--- src/rtl/bus_trace_monitor.sv ---
// Passive CPU<->memory bus tracer: trace FIFO, read/write statistics, cycle-budget halt.
// Define TRACE_TIMESTAMP_EN to append a cycle_count stamp to every trace entry.
module bus_trace_monitor #(
    parameter int ADDR_W      = 8,
    parameter int DATA_W      = 16,
    parameter int DEPTH       = 16,
    parameter int CNT_W       = 16,
    parameter int STOP_CYCLES = 220,
`ifdef TRACE_TIMESTAMP_EN
    localparam int ENTRY_W    = 1 + ADDR_W + DATA_W + CNT_W
`else
    localparam int ENTRY_W    = 1 + ADDR_W + DATA_W
`endif
) (
    input  logic               clock,
    input  logic               reset,
    input  logic [ADDR_W-1:0]  mon_addr,
    input  logic [DATA_W-1:0]  mon_wdata,
    input  logic [DATA_W-1:0]  mon_rdata,
    input  logic               mon_en,
    input  logic               mon_cs,
    input  logic               pop_ready,
    output logic               pop_valid,
    output logic [ENTRY_W-1:0] pop_data,
    output logic               overflow,
    output logic [CNT_W-1:0]   wr_count,
    output logic [CNT_W-1:0]   rd_count,
    output logic [CNT_W-1:0]   cycle_count,
    output logic               halt
);

    localparam int AW = $clog2(DEPTH);
    localparam logic [CNT_W-1:0] STOP_LAST = CNT_W'(STOP_CYCLES - 1);
    localparam bit HALT_EN = (STOP_CYCLES != 0);

    logic [ENTRY_W-1:0] mem [DEPTH];
    logic [AW:0]        wptr;
    logic [AW:0]        rptr;
    logic               prev_cs;
    logic               prev_en;
    logic [ADDR_W-1:0]  prev_addr;

    logic               empty;
    logic               full;
    logic               capture;
    logic               pop_fire;
    logic               push;
    logic [ENTRY_W-1:0] entry;

    assign empty = (wptr == rptr);
    assign full  = (wptr[AW-1:0] == rptr[AW-1:0]) && (wptr[AW] != rptr[AW]);

    // One transaction per CS-high run on a fixed address and direction.
    assign capture  = mon_cs && !halt &&
                      (!prev_cs || (mon_addr != prev_addr) || (mon_en != prev_en));
    assign pop_fire = !empty && pop_ready;
    assign push     = capture && (!full || pop_fire);

`ifdef TRACE_TIMESTAMP_EN
    assign entry = {mon_en, mon_addr, mon_en ? mon_wdata : mon_rdata, cycle_count};
`else
    assign entry = {mon_en, mon_addr, mon_en ? mon_wdata : mon_rdata};
`endif

    assign pop_valid = !empty;
    assign pop_data  = empty ? '0 : mem[rptr[AW-1:0]];

    always_ff @(posedge clock) begin
        if (push) begin
            mem[wptr[AW-1:0]] <= entry;
        end
    end

    always_ff @(posedge clock or posedge reset) begin
        if (reset) begin
            wptr      <= '0;
            rptr      <= '0;
            overflow  <= 1'b0;
            prev_cs   <= 1'b0;
            prev_en   <= 1'b0;
            prev_addr <= '0;
        end else begin
            prev_cs   <= mon_cs;
            prev_en   <= mon_en;
            prev_addr <= mon_addr;
            if (push) begin
                wptr <= wptr + 1'b1;
            end
            if (pop_fire) begin
                rptr <= rptr + 1'b1;
            end
            if (capture && full && !pop_fire) begin
                overflow <= 1'b1;
            end
        end
    end

    always_ff @(posedge clock or posedge reset) begin
        if (reset) begin
            wr_count <= '0;
            rd_count <= '0;
        end else if (capture) begin
            if (mon_en && (wr_count != '1)) begin
                wr_count <= wr_count + 1'b1;
            end
            if (!mon_en && (rd_count != '1)) begin
                rd_count <= rd_count + 1'b1;
            end
        end
    end

    always_ff @(posedge clock or posedge reset) begin
        if (reset) begin
            cycle_count <= '0;
            halt        <= 1'b0;
        end else if (!halt) begin
            if (cycle_count != '1) begin
                cycle_count <= cycle_count + 1'b1;
            end
            if (HALT_EN && (cycle_count == STOP_LAST)) begin
                halt <= 1'b1;
            end
        end
    end

endmodule
--- config.mk ---
export PLATFORM = asap7
export DESIGN_NAME = bus_trace_monitor
export DESIGN_NICKNAME = d
export VERILOG_FILES = /design/src/rtl/bus_trace_monitor.sv
export SDC_FILE = /design/constraint.sdc
export NUM_CORES = 1
export LEC_CHECK = 0
export BUFFER_PORTS_ARGS = -buffer_cell BUFx3_ASAP7_75t_R
export CORE_MARGIN = 2
export CORE_UTILIZATION = 55
export CORNER = WC
export CTS_CLUSTER_SIZE = 30
export DETAILED_ROUTE_END_ITERATION = 10
export HOLD_SLACK_MARGIN = 6.0
export PLACE_DENSITY = 0.75
export SLEW_MARGIN = 25
export SYNTH_ARGS = -nofsm -noshare
export SYNTH_HDL_FRONTEND = slang
export SYNTH_SLANG_ARGS = --single-unit
export TNS_END_PERCENT = 30
--- constraint.sdc ---
# times in ps, capacitances in fF
create_clock -name clock -period 740 [get_ports clock]
set_clock_uncertainty 10 [all_clocks]
set_input_delay 185 -clock clock [delete_from_list [all_inputs] [get_ports clock]]
set_output_delay 185 -clock clock [all_outputs]
set_load 0.5 [all_outputs]
==> metrics.md, run 1 <==
| Metric | Value |
|---|---|
| Status | `complete, but fails checks` |
| Failing checks | `setup timing` |
| TNS Setup | `-406 ps` |
| RSZ-0062 raised after global routing | `true` |
| Post-Syn Area | `~340 µm²` |
| Largest cells by area after synthesis | `DFFHQNx1 34%, AOI21x1 11%, AND3x1 9.6%` |
| CTS H-tree lvls | `1` |
| Final RePlAce weighted congestion | `0.593` |
| Cell count after synthesis | `~2600` |
| Vias in the first global route | `21700` |
| Hpwl dp | `5.10 mm` |
| Post-synth top area share | `34.5%` |
| WL/cell | `between 2 and 3 µm` |
| Worst hold slack | `36.7 ps` |
| IO Pins | `approximately 120` |
| Die Width | `about 29 µm` |
| Leak pwr | `4.24 µW` |
| Row count | `91` |
| Most frequent cells after synthesis | `400 x DFFHQNx1, 371 x AND3x1, 322 x AOI21x1` |
| Max VDD drop | `around 3400 µV` |
| Final-report setup violation count | `25` |
| Post-route ant nets | `0` |
| Nets | `2700` |
| Gr ovfl total | `0` |
| Worst-path maximum fanout | `37` |
| Yosys cell types | `31` |
| Mean Syn Cell Area | `between 0.1 and 0.15 µm²` |
| Area occupied by multi-input gates | `162 µm²` |
| CP endpoint kind | `primary output` |
| MaxCap Viol Count | `0` |
| Critical Path AT | `roughly 580 ps` |
| Sequential area share after synthesis | `42.3%` |
| Rel. slew slack | `between 30% and 40%` |
| Period utilization | `105%` |
| Largest net degree at the start of global routing | `75` |
| Fmax | `roughly 1300 MHz` |
| Top-count cell post-synth | `DFFHQNx1` |
| Chip Height | `28.8 µm` |
| Hold Vio Cnt, Final | `0` |
| Ys flop type | `DFFHQNx1` |
| Vias/cell | `~8.6` |
| Setup WS post-layout | `-35.9 ps` |
| FF+latch count, synth | `470` |
| Detailed Route WL | `between 8 and 9 mm` |
| CTS root buf | `BUFx8` |
| TritonCTS Buffers | `27` |
| Synth Warn # | `1` |
| Worst-Margin Slew | `a little over 200 ps` |
| Req. time, crit path | `around 550 ps` |
| Dpl cells | `between 2000 and 3000` |
| Hold crit path type | `primary input to flop` |
| Post-route insts no fill | `~2900` |
| Tot GR Track Use | `between 10 and 15%` |
| Clock sink count | `470` |
| Drt first pass iters | `4` |
| CTS tree | `done` |
| Initial core utilization | `~56%` |
| Die ar. | `~830 µm²` |
| DRC | `0` |
| Via count | `24500` |
| Antenna diode count | `0` |
| Final min period | `approximately 780 ps` |
| Clock Pin Slew Worst Setup and Hold Paths | `26 ps` |
| Final count of pins violating max slew | `0` |
| Area grow syn2layout | `8.15%` |
| Fill cell count | `slightly below 3000` |
| Clock Path Buffers | `3` |
| Core Area | `between 600 and 700 µm²` |
| Pwr dens | `a little over 8000 nW/µm²` |
| Input/output buffers | `120` |
| Synth async-reset ratio | `14.9%` |
| Layout cell share with drive strength beyond 1 | `26.2%` |
| First DRT Iteration DRCs | `between 600 and 700` |
| Skew-Pair Late Insertion Delay | `roughly 140 ps` |
| Synth area leader | `DFFHQNx1` |
| Startpoint types | `flop` |
| Critical path class | `flop to primary output` |
| Register area | `around 140 µm²` |
| First-pass GRT wire length | `between 10 and 15 mm` |
## layout make-up
cell class,count,area share (%)
flip-flops and latches,470,39.1
clock buffers,41,2.95
well taps,182,1.45
tie cells,70,0.836
clock inverters,8,0.323
inverters,286,3.43
repair buffers,247,7.64
multi-input cells,1553,44.3
## metal layers
layer | share of wire (%) | global-route usage [%] | wire length, µm
M2 | 33 | 25.1 | 2700
M3 | 52 | 24.4 | 4230
M4 | 13 | 2.88 | 1070
M5 | 2.5 | 1.72 | 203
M6 | 0 | 0.00735 | 0
M7 | 0.024 | 0.0269 | 2
## metrics by stage
stage	area, µm²	power [µW]	setup WS [ps]	utilization (%)
2_1_floorplan	341	2210	152	-
3_3_place_gp	344	2410	94.5	56.6
3_5_place_dp	344	2430	89.4	56.6
4_1_cts	362	2950	-17.5	59.5
5_1_grt	366	3100	-35.5	60.2
6_report	366	3010	-35.9	60.2
## where the power goes
group          switching [µW]  total (µW)  leakage (µW)  internal [µW]
registers                 190        1230          1.43           1040
clock network             212         458         0.244            245
logic                     595        1320          2.57            725
## state kept, by name, indices dropped and copies added (netlist names), 5 cells and up
register,cells
cycle_count,16
mem,400
prev_addr,8
rd_count,16
wr_count,16
wptr,5
rptr,5
## worst max-delay path: stages (launching register included)
cell	delay (ps)
DFFASRHQNx1	102
BUFx3	49
BUFx16f	42
NAND2x1	22
OA211x2	54
OA33x2	71
AND3x2	39
BUFx3	29
## kinds of logic after synthesis
family                 synth area share [%]
AND/OR/NAND/NOR                        19.7
AO/OA/AOI/OAI                          25.3
buffers and inverters                  9.89
XOR/XNOR                               2.75
other                                0.0129
flip-flops                             42.3
## placed cells by master (no fill, tap or decap), types with 29 or more instances in the layout
| cell type | instances |
|---|---|
| AND3x1 | 368 |
| AO21x1 | 138 |
| AOI21x1 | 322 |
| BUFx2 | 39 |
| BUFx3 | 150 |
| DFFASRHQNx1 | 70 |
| DFFHQNx1 | 400 |
| INVx1 | 284 |
| NAND2x1 | 225 |
| OA211x2 | 216 |
| OA33x2 | 50 |
| OR4x1 | 29 |
| TIEHIx1 | 70 |
| XNOR2x2 | 43 |
## path summary, 6_finish.rpt
check / startpoint / endpoint / slack [ps] / cells past startpoint
min in group asynchronous: reset / cycle_count[1] / 41 / 2
worst max-delay path: rptr[3] / pop_data[16] / -36 / 7
worst min register to register: mem[14][3] / mem[14][3] / 68 / 1
worst min-delay path: mon_cs / prev_cs / 37 / 1
worst max register to register: rptr[3] / mem[1][6] / 91 / 6
max in group asynchronous: reset / rd_count[6] / 485 / 5
## what timing repair did
item                       CTS  global route
gates resized for setup     79            45
setup endpoints to repair   26            26
pin swaps                    2            19
setup buffers               17             3
hold buffers                 0             0
gates cloned                12            14
(Power assumes the default switching activity.)
==> run 2, diff against run 1 <==
==> constraint.sdc (replaced) <==
# times in ps, capacitances in fF
create_clock -name clock -period 740 [get_ports clock]
set_clock_uncertainty 10 [all_clocks]
set_input_delay 37 -clock clock [delete_from_list [all_inputs] [get_ports clock]]
set_output_delay 37 -clock clock [all_outputs]
set_load 0.5 [all_outputs]
==> run 2 against run 1 <==
- the run now ends clean
- sequential cell count stayed put
- global-route usage is 0.50 points lower
- die area stayed put
- critical path type unchanged
- critical path depth stayed put
- routed wire length is 6.9% lower
- final area is 2.7% lower
- first-iteration DRC count is 7.2% higher
- worst hold slack worse by 27 ps
- power is 6.2% lower
- non-clock buffer count is 19 lower
- largest cell class unchanged
- core utilization is 1.6 points lower
==> metrics.md, run 2 (same netlist as run 1, synthesis figures left out) <==
| Metric | Value |
|---|---|
| Status | `finished clean` |
| Fmax | `between 1000 and 1500 MHz` |
| Nets | `between 2000 and 3000` |
| Tot GR Track Use | `10.7%` |
| Final count of pins violating max slew | `0` |
| Max FFs per register | `400` |
| CP endpoint kind | `primary output` |
| DRC | `0` |
| TritonCTS Buffers | `26` |
| IO Pins | `roughly 120` |
| Largest net degree at the start of global routing | `103` |
| Worst-Margin Slew | `between 200 and 250 ps` |
| Critical Path AT | `between 600 and 700 ps` |
| Fill cell count | `about 3000` |
| Post-route ant nets | `0` |
| Final-report setup violation count | `0` |
| Clock Path Buffers | `3` |
| First DRT Iteration DRCs | `~730` |
| Gr ovfl total | `0` |
| Register share of total power | `a little over two fifths` |
| Core Util, Final | `58.6%` |
| Clock network fraction of design power | `between 10% and 20%` |
| Clock Pin Slew Worst Setup and Hold Paths | `24 ps` |
| Internal power | `between 1500 and 2000 µW` |
| RSZ-0062 raised after global routing | `false` |
| Initial core utilization | `between 50% and 60%` |
| Area occupied by multi-input gates | `roughly 160 µm²` |
| DP Worst Slack | `125 ps` |
| Vias in the first global route | `between 20000 and 25000` |
| NetSw | `~940 µW` |
| CTS root buf | `BUFx8` |
| Row count | `a little over 90` |
| Critical path class | `flop to primary output` |
| WL/cell | `between 2 and 3 µm` |
| Antenna diode count | `0` |
| Chip Height | `28.8 µm` |
| Pwr dens | `between 7000 and 8000 nW/µm²` |
| Req. time, crit path | `~700 ps` |
| Worst r2r path cells | `5` |
| Cell Chain, Critical Path | `BUFx6f, BUFx10, NAND2x1, OA211x2, OA33x2, AND3x1, BUFx3` |
| Startpoint types | `flop` |
| Hpwl dp | `about 4.9 mm` |
| Register area | `approximately 140 µm²` |
| First-pass GRT wire length | `approximately 12 mm` |
| Worst hold slack | `10.1 ps` |
| Setup WS post-layout | `~8.1 ps` |
| Final min period | `732 ps` |
| Input/output buffers | `between 100 and 150` |
| Combinational power share | `between 40% and 50%` |
| Max VDD drop | `approximately 3500 µV` |
| Max incr delay on CP | `approximately 100 ps` |
| Die Width | `~29 µm` |
| Layout cell share with drive strength beyond 1 | `25.3%` |
| Hold Vio Cnt, Final | `0` |
| Worst-path maximum fanout | `just over 90` |
| Clock sink count | `470` |
| MaxCap Viol Count | `0` |
| Most frequent cells in the layout | `400 x DFFHQNx1, 371 x AND3x1, 322 x AOI21x1` |
| Via count | `23900` |
| Final RePlAce weighted congestion | `just under 0.6` |
| Commonest non-fill, non-tap cell in the layout | `DFFHQNx1` |
| CTS H-tree lvls | `1` |
| Hold path depth | `5` |
| CP max stage cell | `DFFASRHQNx1` |
| Drt first pass iters | `4` |
| Rel. slew slack | `25.9%` |
| Leak pwr | `4.00 µW` |
| Power Total | `approximately 2800 µW` |
| Hold crit path type | `primary input to flop` |
| Period utilization | `98.9%` |
| CTS tree | `done` |
| Area grow syn2layout | `5.23%` |
| Core Area | `608 µm²` |
| Vias/cell | `8.45` |
| Detailed Route WL | `between 7 and 8 mm` |
| TNS Setup | `0 ps` |
| Skew-Pair Late Insertion Delay | `roughly 140 ps` |
| Sw Share | `around a third` |
| Die ar. | `830 µm²` |
[run 2: cell types whose count changed in the layout (fill, tap and decap cells not counted), moves of 2 or more]
| cell | change |
|---|---|
| NAND2x1 | +3 |
| BUFx10 | -5 |
| INVx5 | -2 |
| BUFx24 | -2 |
| BUFx16f | -4 |
| BUFx8 | +2 |
| BUFx3 | -23 |
| BUFx2 | +52 |
| BUFx12f | -21 |
| AND3x1 | +3 |
| AND3x2 | -3 |
| BUFx6f | -14 |
| NAND2x2 | -3 |
[run 2: power by group through the flow]
stage	clock network, µW	logic [µW]	registers, µW
floorplan	0	986	1230
global placement	0	1150	1250
detailed placement	0	1170	1250
CTS	417	1180	1230
global route	433	1240	1250
finish	417	1180	1230
[run 2: metal layers]
metal | global-route usage [%] | wire [µm] | vias up
M3 | 23.2 | 3930 | 1703
M6 | 0 | 0 | 0
M5 | 1.91 | 208 | 2
M1 | - | - | 8884
M4 | 2.49 | 929 | 153
M2 | 24.1 | 2580 | 13200
M7 | 0 | 0 | -
[run 2: what timing repair did]
action / CTS / global route
gates cloned: 0 / 0
hold endpoints to repair: 202 / 0
setup buffers: 0 / 0
hold buffers: 48 / 0
setup endpoints to repair: 22 / 22
[run 2: area by class of cell]
class | count | area share [%]
multi-input cells | 1553 | 45.4
flip-flops and latches | 470 | 40.2
repair buffers | 228 | 5.60
inverters | 286 | 3.53
clock buffers | 42 | 2.77
well taps | 182 | 1.49
tie cells | 70 | 0.860
clock inverters | 3 | 0.131
[run 2: critical path: cells and delay by family, from the launching register on]
kind / cells / cell delay, ps
buf+inv: 3 / 211
compound gates: 2 / 124
simple gates: 2 / 57
flops: 1 / 97
[run 2: stage by stage]
stage	std cells	cell area (µm²)
final	2834	356
after global routing	2834	356
after CTS	2832	356
after detailed placement	2739	342
after global placement	2737	341
after floorplan	2630	341
[run 2: final timing paths]
| check | start | end | slack (ps) |
|---|---|---|---|
| min in group asynchronous | reset | cycle_count[4] | 28 |
| max reg2reg | rptr[2] | mem[3][15] | 126 |
| max | rptr[3] | pop_data[11] | 8 |
| max in group asynchronous | reset | rd_count[15] | 560 |
| min reg2reg | mem[15][11] | mem[15][11] | 67 |
| min | mon_wdata[9] | mem[6][9] | 10 |
==> run 3, diff against run 2 <==
HOLD_SLACK_MARGIN = 5.0   (was 6.0)
SETUP_SLACK_MARGIN = 15.0   (was default)
==> run 3 against run 2 <==
- fmax is 3.2% higher
- critical endpoint unchanged
- via count is 0.26% higher
- largest cell class unchanged
- die area stayed put
- register-to-register slack worse by 4 ps
==> metrics.md, run 3 (same netlist as run 1, synthesis figures left out) <==
| Metric | Value |
|---|---|
| Status | `finished clean` |
| DP Worst Slack | `approximately 120 ps` |
| Rel. slew slack | `about a quarter` |
| CP max stage cell | `DFFASRHQNx1` |
| Tot GR Track Use | `roughly 11%` |
| Vias in the first global route | `21400` |
| CP endpoint kind | `primary output` |
| Hold_sp | `mon_wdata[9]` |
| Via count | `approximately 24000` |
| Req. time, crit path | `around 700 ps` |
| R2R setup slack | `about 120 ps` |
| TritonCTS Buffers | `26` |
| Commonest non-fill, non-tap cell in the layout | `DFFHQNx1` |
| CTS H-tree lvls | `1` |
| Critical path class | `flop to primary output` |
| Worst r2r path cells | `5` |
| Final min period | `~710 ps` |
| M4 wire length | `approximately 940 µm` |
| Setup repair bufs after CTS | `0` |
| First DRT Iteration DRCs | `approximately 690` |
| Leak pwr | `~4 µW` |
| Clock sink count | `470` |
| MaxCap Viol Count | `0` |
| CTS root buf | `BUFx8` |
| Hold Vio Cnt, Final | `0` |
| TNS Setup | `0 ps` |
| WL/cell | `between 2 and 3 µm` |
| Critical Path AT | `between 600 and 700 ps` |
| Skew-Pair Late Insertion Delay | `roughly 140 ps` |
| DRC | `0` |
| Nets | `2680` |
| Setup WS post-layout | `30.9 ps` |
| Gr ovfl total | `0` |
| Input/output buffers | `120` |
| IO Pins | `121` |
| Cell Chain, Critical Path | `BUFx6f, BUFx12f, NAND2x1, OA211x2, OA33x2, AND3x1, BUFx3` |
| Final count of pins violating max slew | `0` |
| Most frequent cells in the layout | `400 x DFFHQNx1, 371 x AND3x1, 322 x AOI21x1` |
| Fill cell count | `around 3000` |
| Worst-Margin Slew | `about 240 ps` |
| Startpoint types | `flop` |
| M3 wire len | `3.94 mm` |
| Worst Hold Path EP | `mem[6][9]` |
| Clock Path Buffers | `3` |
| Initial core utilization | `a little under three fifths` |
| Layout cell share with drive strength beyond 1 | `25.3%` |
| RSZ-0062 raised after global routing | `true` |
| Hpwl dp | `approximately 4.9 mm` |
| Core Area | `608 µm²` |
| Highest routing layer actually used | `M6` |
| Max VDD drop | `about 3500 µV` |
| Area grow syn2layout | `5.29%` |
| M2 WL | `about 2.6 mm` |
| Max incr delay on CP | `~100 ps` |
| Hold crit path type | `primary input to flop` |
| Reg-to-Reg End | `mem[3][15]` |
| Vias/cell | `8.47` |
| First-pass GRT wire length | `~12 mm` |
| Post-route ant nets | `0` |
| Max FFs per register | `400` |
| Fmax | `between 1000 and 1500 MHz` |
| Final RePlAce weighted congestion | `between 0.5 and 0.6` |
| Detailed Route WL | `about 7.6 mm` |
| CTS tree | `done` |
| Die ar. | `~830 µm²` |
| Pwr dens | `slightly below 8000 nW/µm²` |
| Die Width | `approximately 29 µm` |
| Hold path depth | `5` |
| Post-route insts no fill | `2834` |
| Drt first pass iters | `4` |
| Period utilization | `a little over nine tenths` |
| Worst-path maximum fanout | `roughly 90` |
| Dpl cells | `2739` |
| Row count | `between 90 and 100` |
| Final-report setup violation count | `0` |
| Antenna diode count | `0` |
| FF-to-FF Start | `rptr[2]` |
| Largest net degree at the start of global routing | `about 100` |
| Chip Height | `approximately 29 µm` |
| Clock Pin Slew Worst Setup and Hold Paths | `between 20 and 25 ps` |
## run 3: changes by cell type in the layout (fill, tap and decap cells not counted)
cell / before / now
BUFx16f: 24 / 25
BUFx3: 127 / 126
BUFx4f: 5 / 6
BUFx6f: 11 / 10
## run 3: area by class of cell
| type | count | area, µm² | area share (%) |
|---|---|---|---|
| inverters | 286 | 12.6 | 3.53 |
| multi-input cells | 1553 | 162 | 45.4 |
| flip-flops and latches | 470 | 143 | 40.2 |
| repair buffers | 228 | 20.1 | 5.65 |
| well taps | 182 | 5.31 | 1.49 |
| clock inverters | 3 | 0.467 | 0.131 |
| clock buffers | 42 | 9.87 | 2.77 |
| tie cells | 70 | 3.06 | 0.859 |
## run 3: power breakdown
group	total, µW	switching, µW	internal, µW
Clock	417	201	216
Combinational	1180	551	630
Sequential	1230	188	1040
## run 3: critical path, delay by kind of cell (launching register included)
| kind | cells | cell delay (ps) |
|---|---|---|
| AOI/OAI and AO/OA | 2 | 124 |
| DFF | 1 | 97 |
| and+or+nand+nor | 2 | 58 |
| buffers and inverters | 3 | 185 |
## run 3: worst max path at each step
stage                      startpoint            to  slack (ps)  depth (start not counted)
after detailed placement      rptr[3]   pop_data[6]         125                          7
after global placement    mon_addr[7]    mem[7][12]         132                          8
final                         rptr[3]  pop_data[11]          31                          7
after floorplan               rptr[2]    mem[8][20]         229                          9
after global routing          rptr[3]  pop_data[16]          15                          7
after CTS                     rptr[3]  pop_data[22]          12                          7
## run 3: what timing repair did
| item | in CTS | in global routing |
|---|---|---|
| hold buffers | 48 | 0 |
| endpoints found under the hold margin | 202 | 0 |
| setup endpoints to repair | 25 | 22 |
## run 3: per-layer routing
| metal | up-vias | GRT usage, % |
|---|---|---|
| M1 | 8884 | - |
| M2 | 13200 | 24.1 |
| M3 | 1735 | 23.3 |
| M4 | 159 | 2.49 |
| M5 | 2 | 1.85 |
| M6 | 0 | 0 |
| M7 | - | 0 |
## run 3: metrics by stage
step	utilization, %	power [µW]	cell area [µm²]	hold slack (ps)
2_1_floorplan	-	2210	341	8.14
3_5_place_dp	56.2	2420	342	34.9
3_3_place_gp	56.2	2400	341	34.6
4_1_cts	58.6	2830	356	6.55
6_report	58.6	2830	356	9.77
5_1_grt	58.6	2920	356	7.93
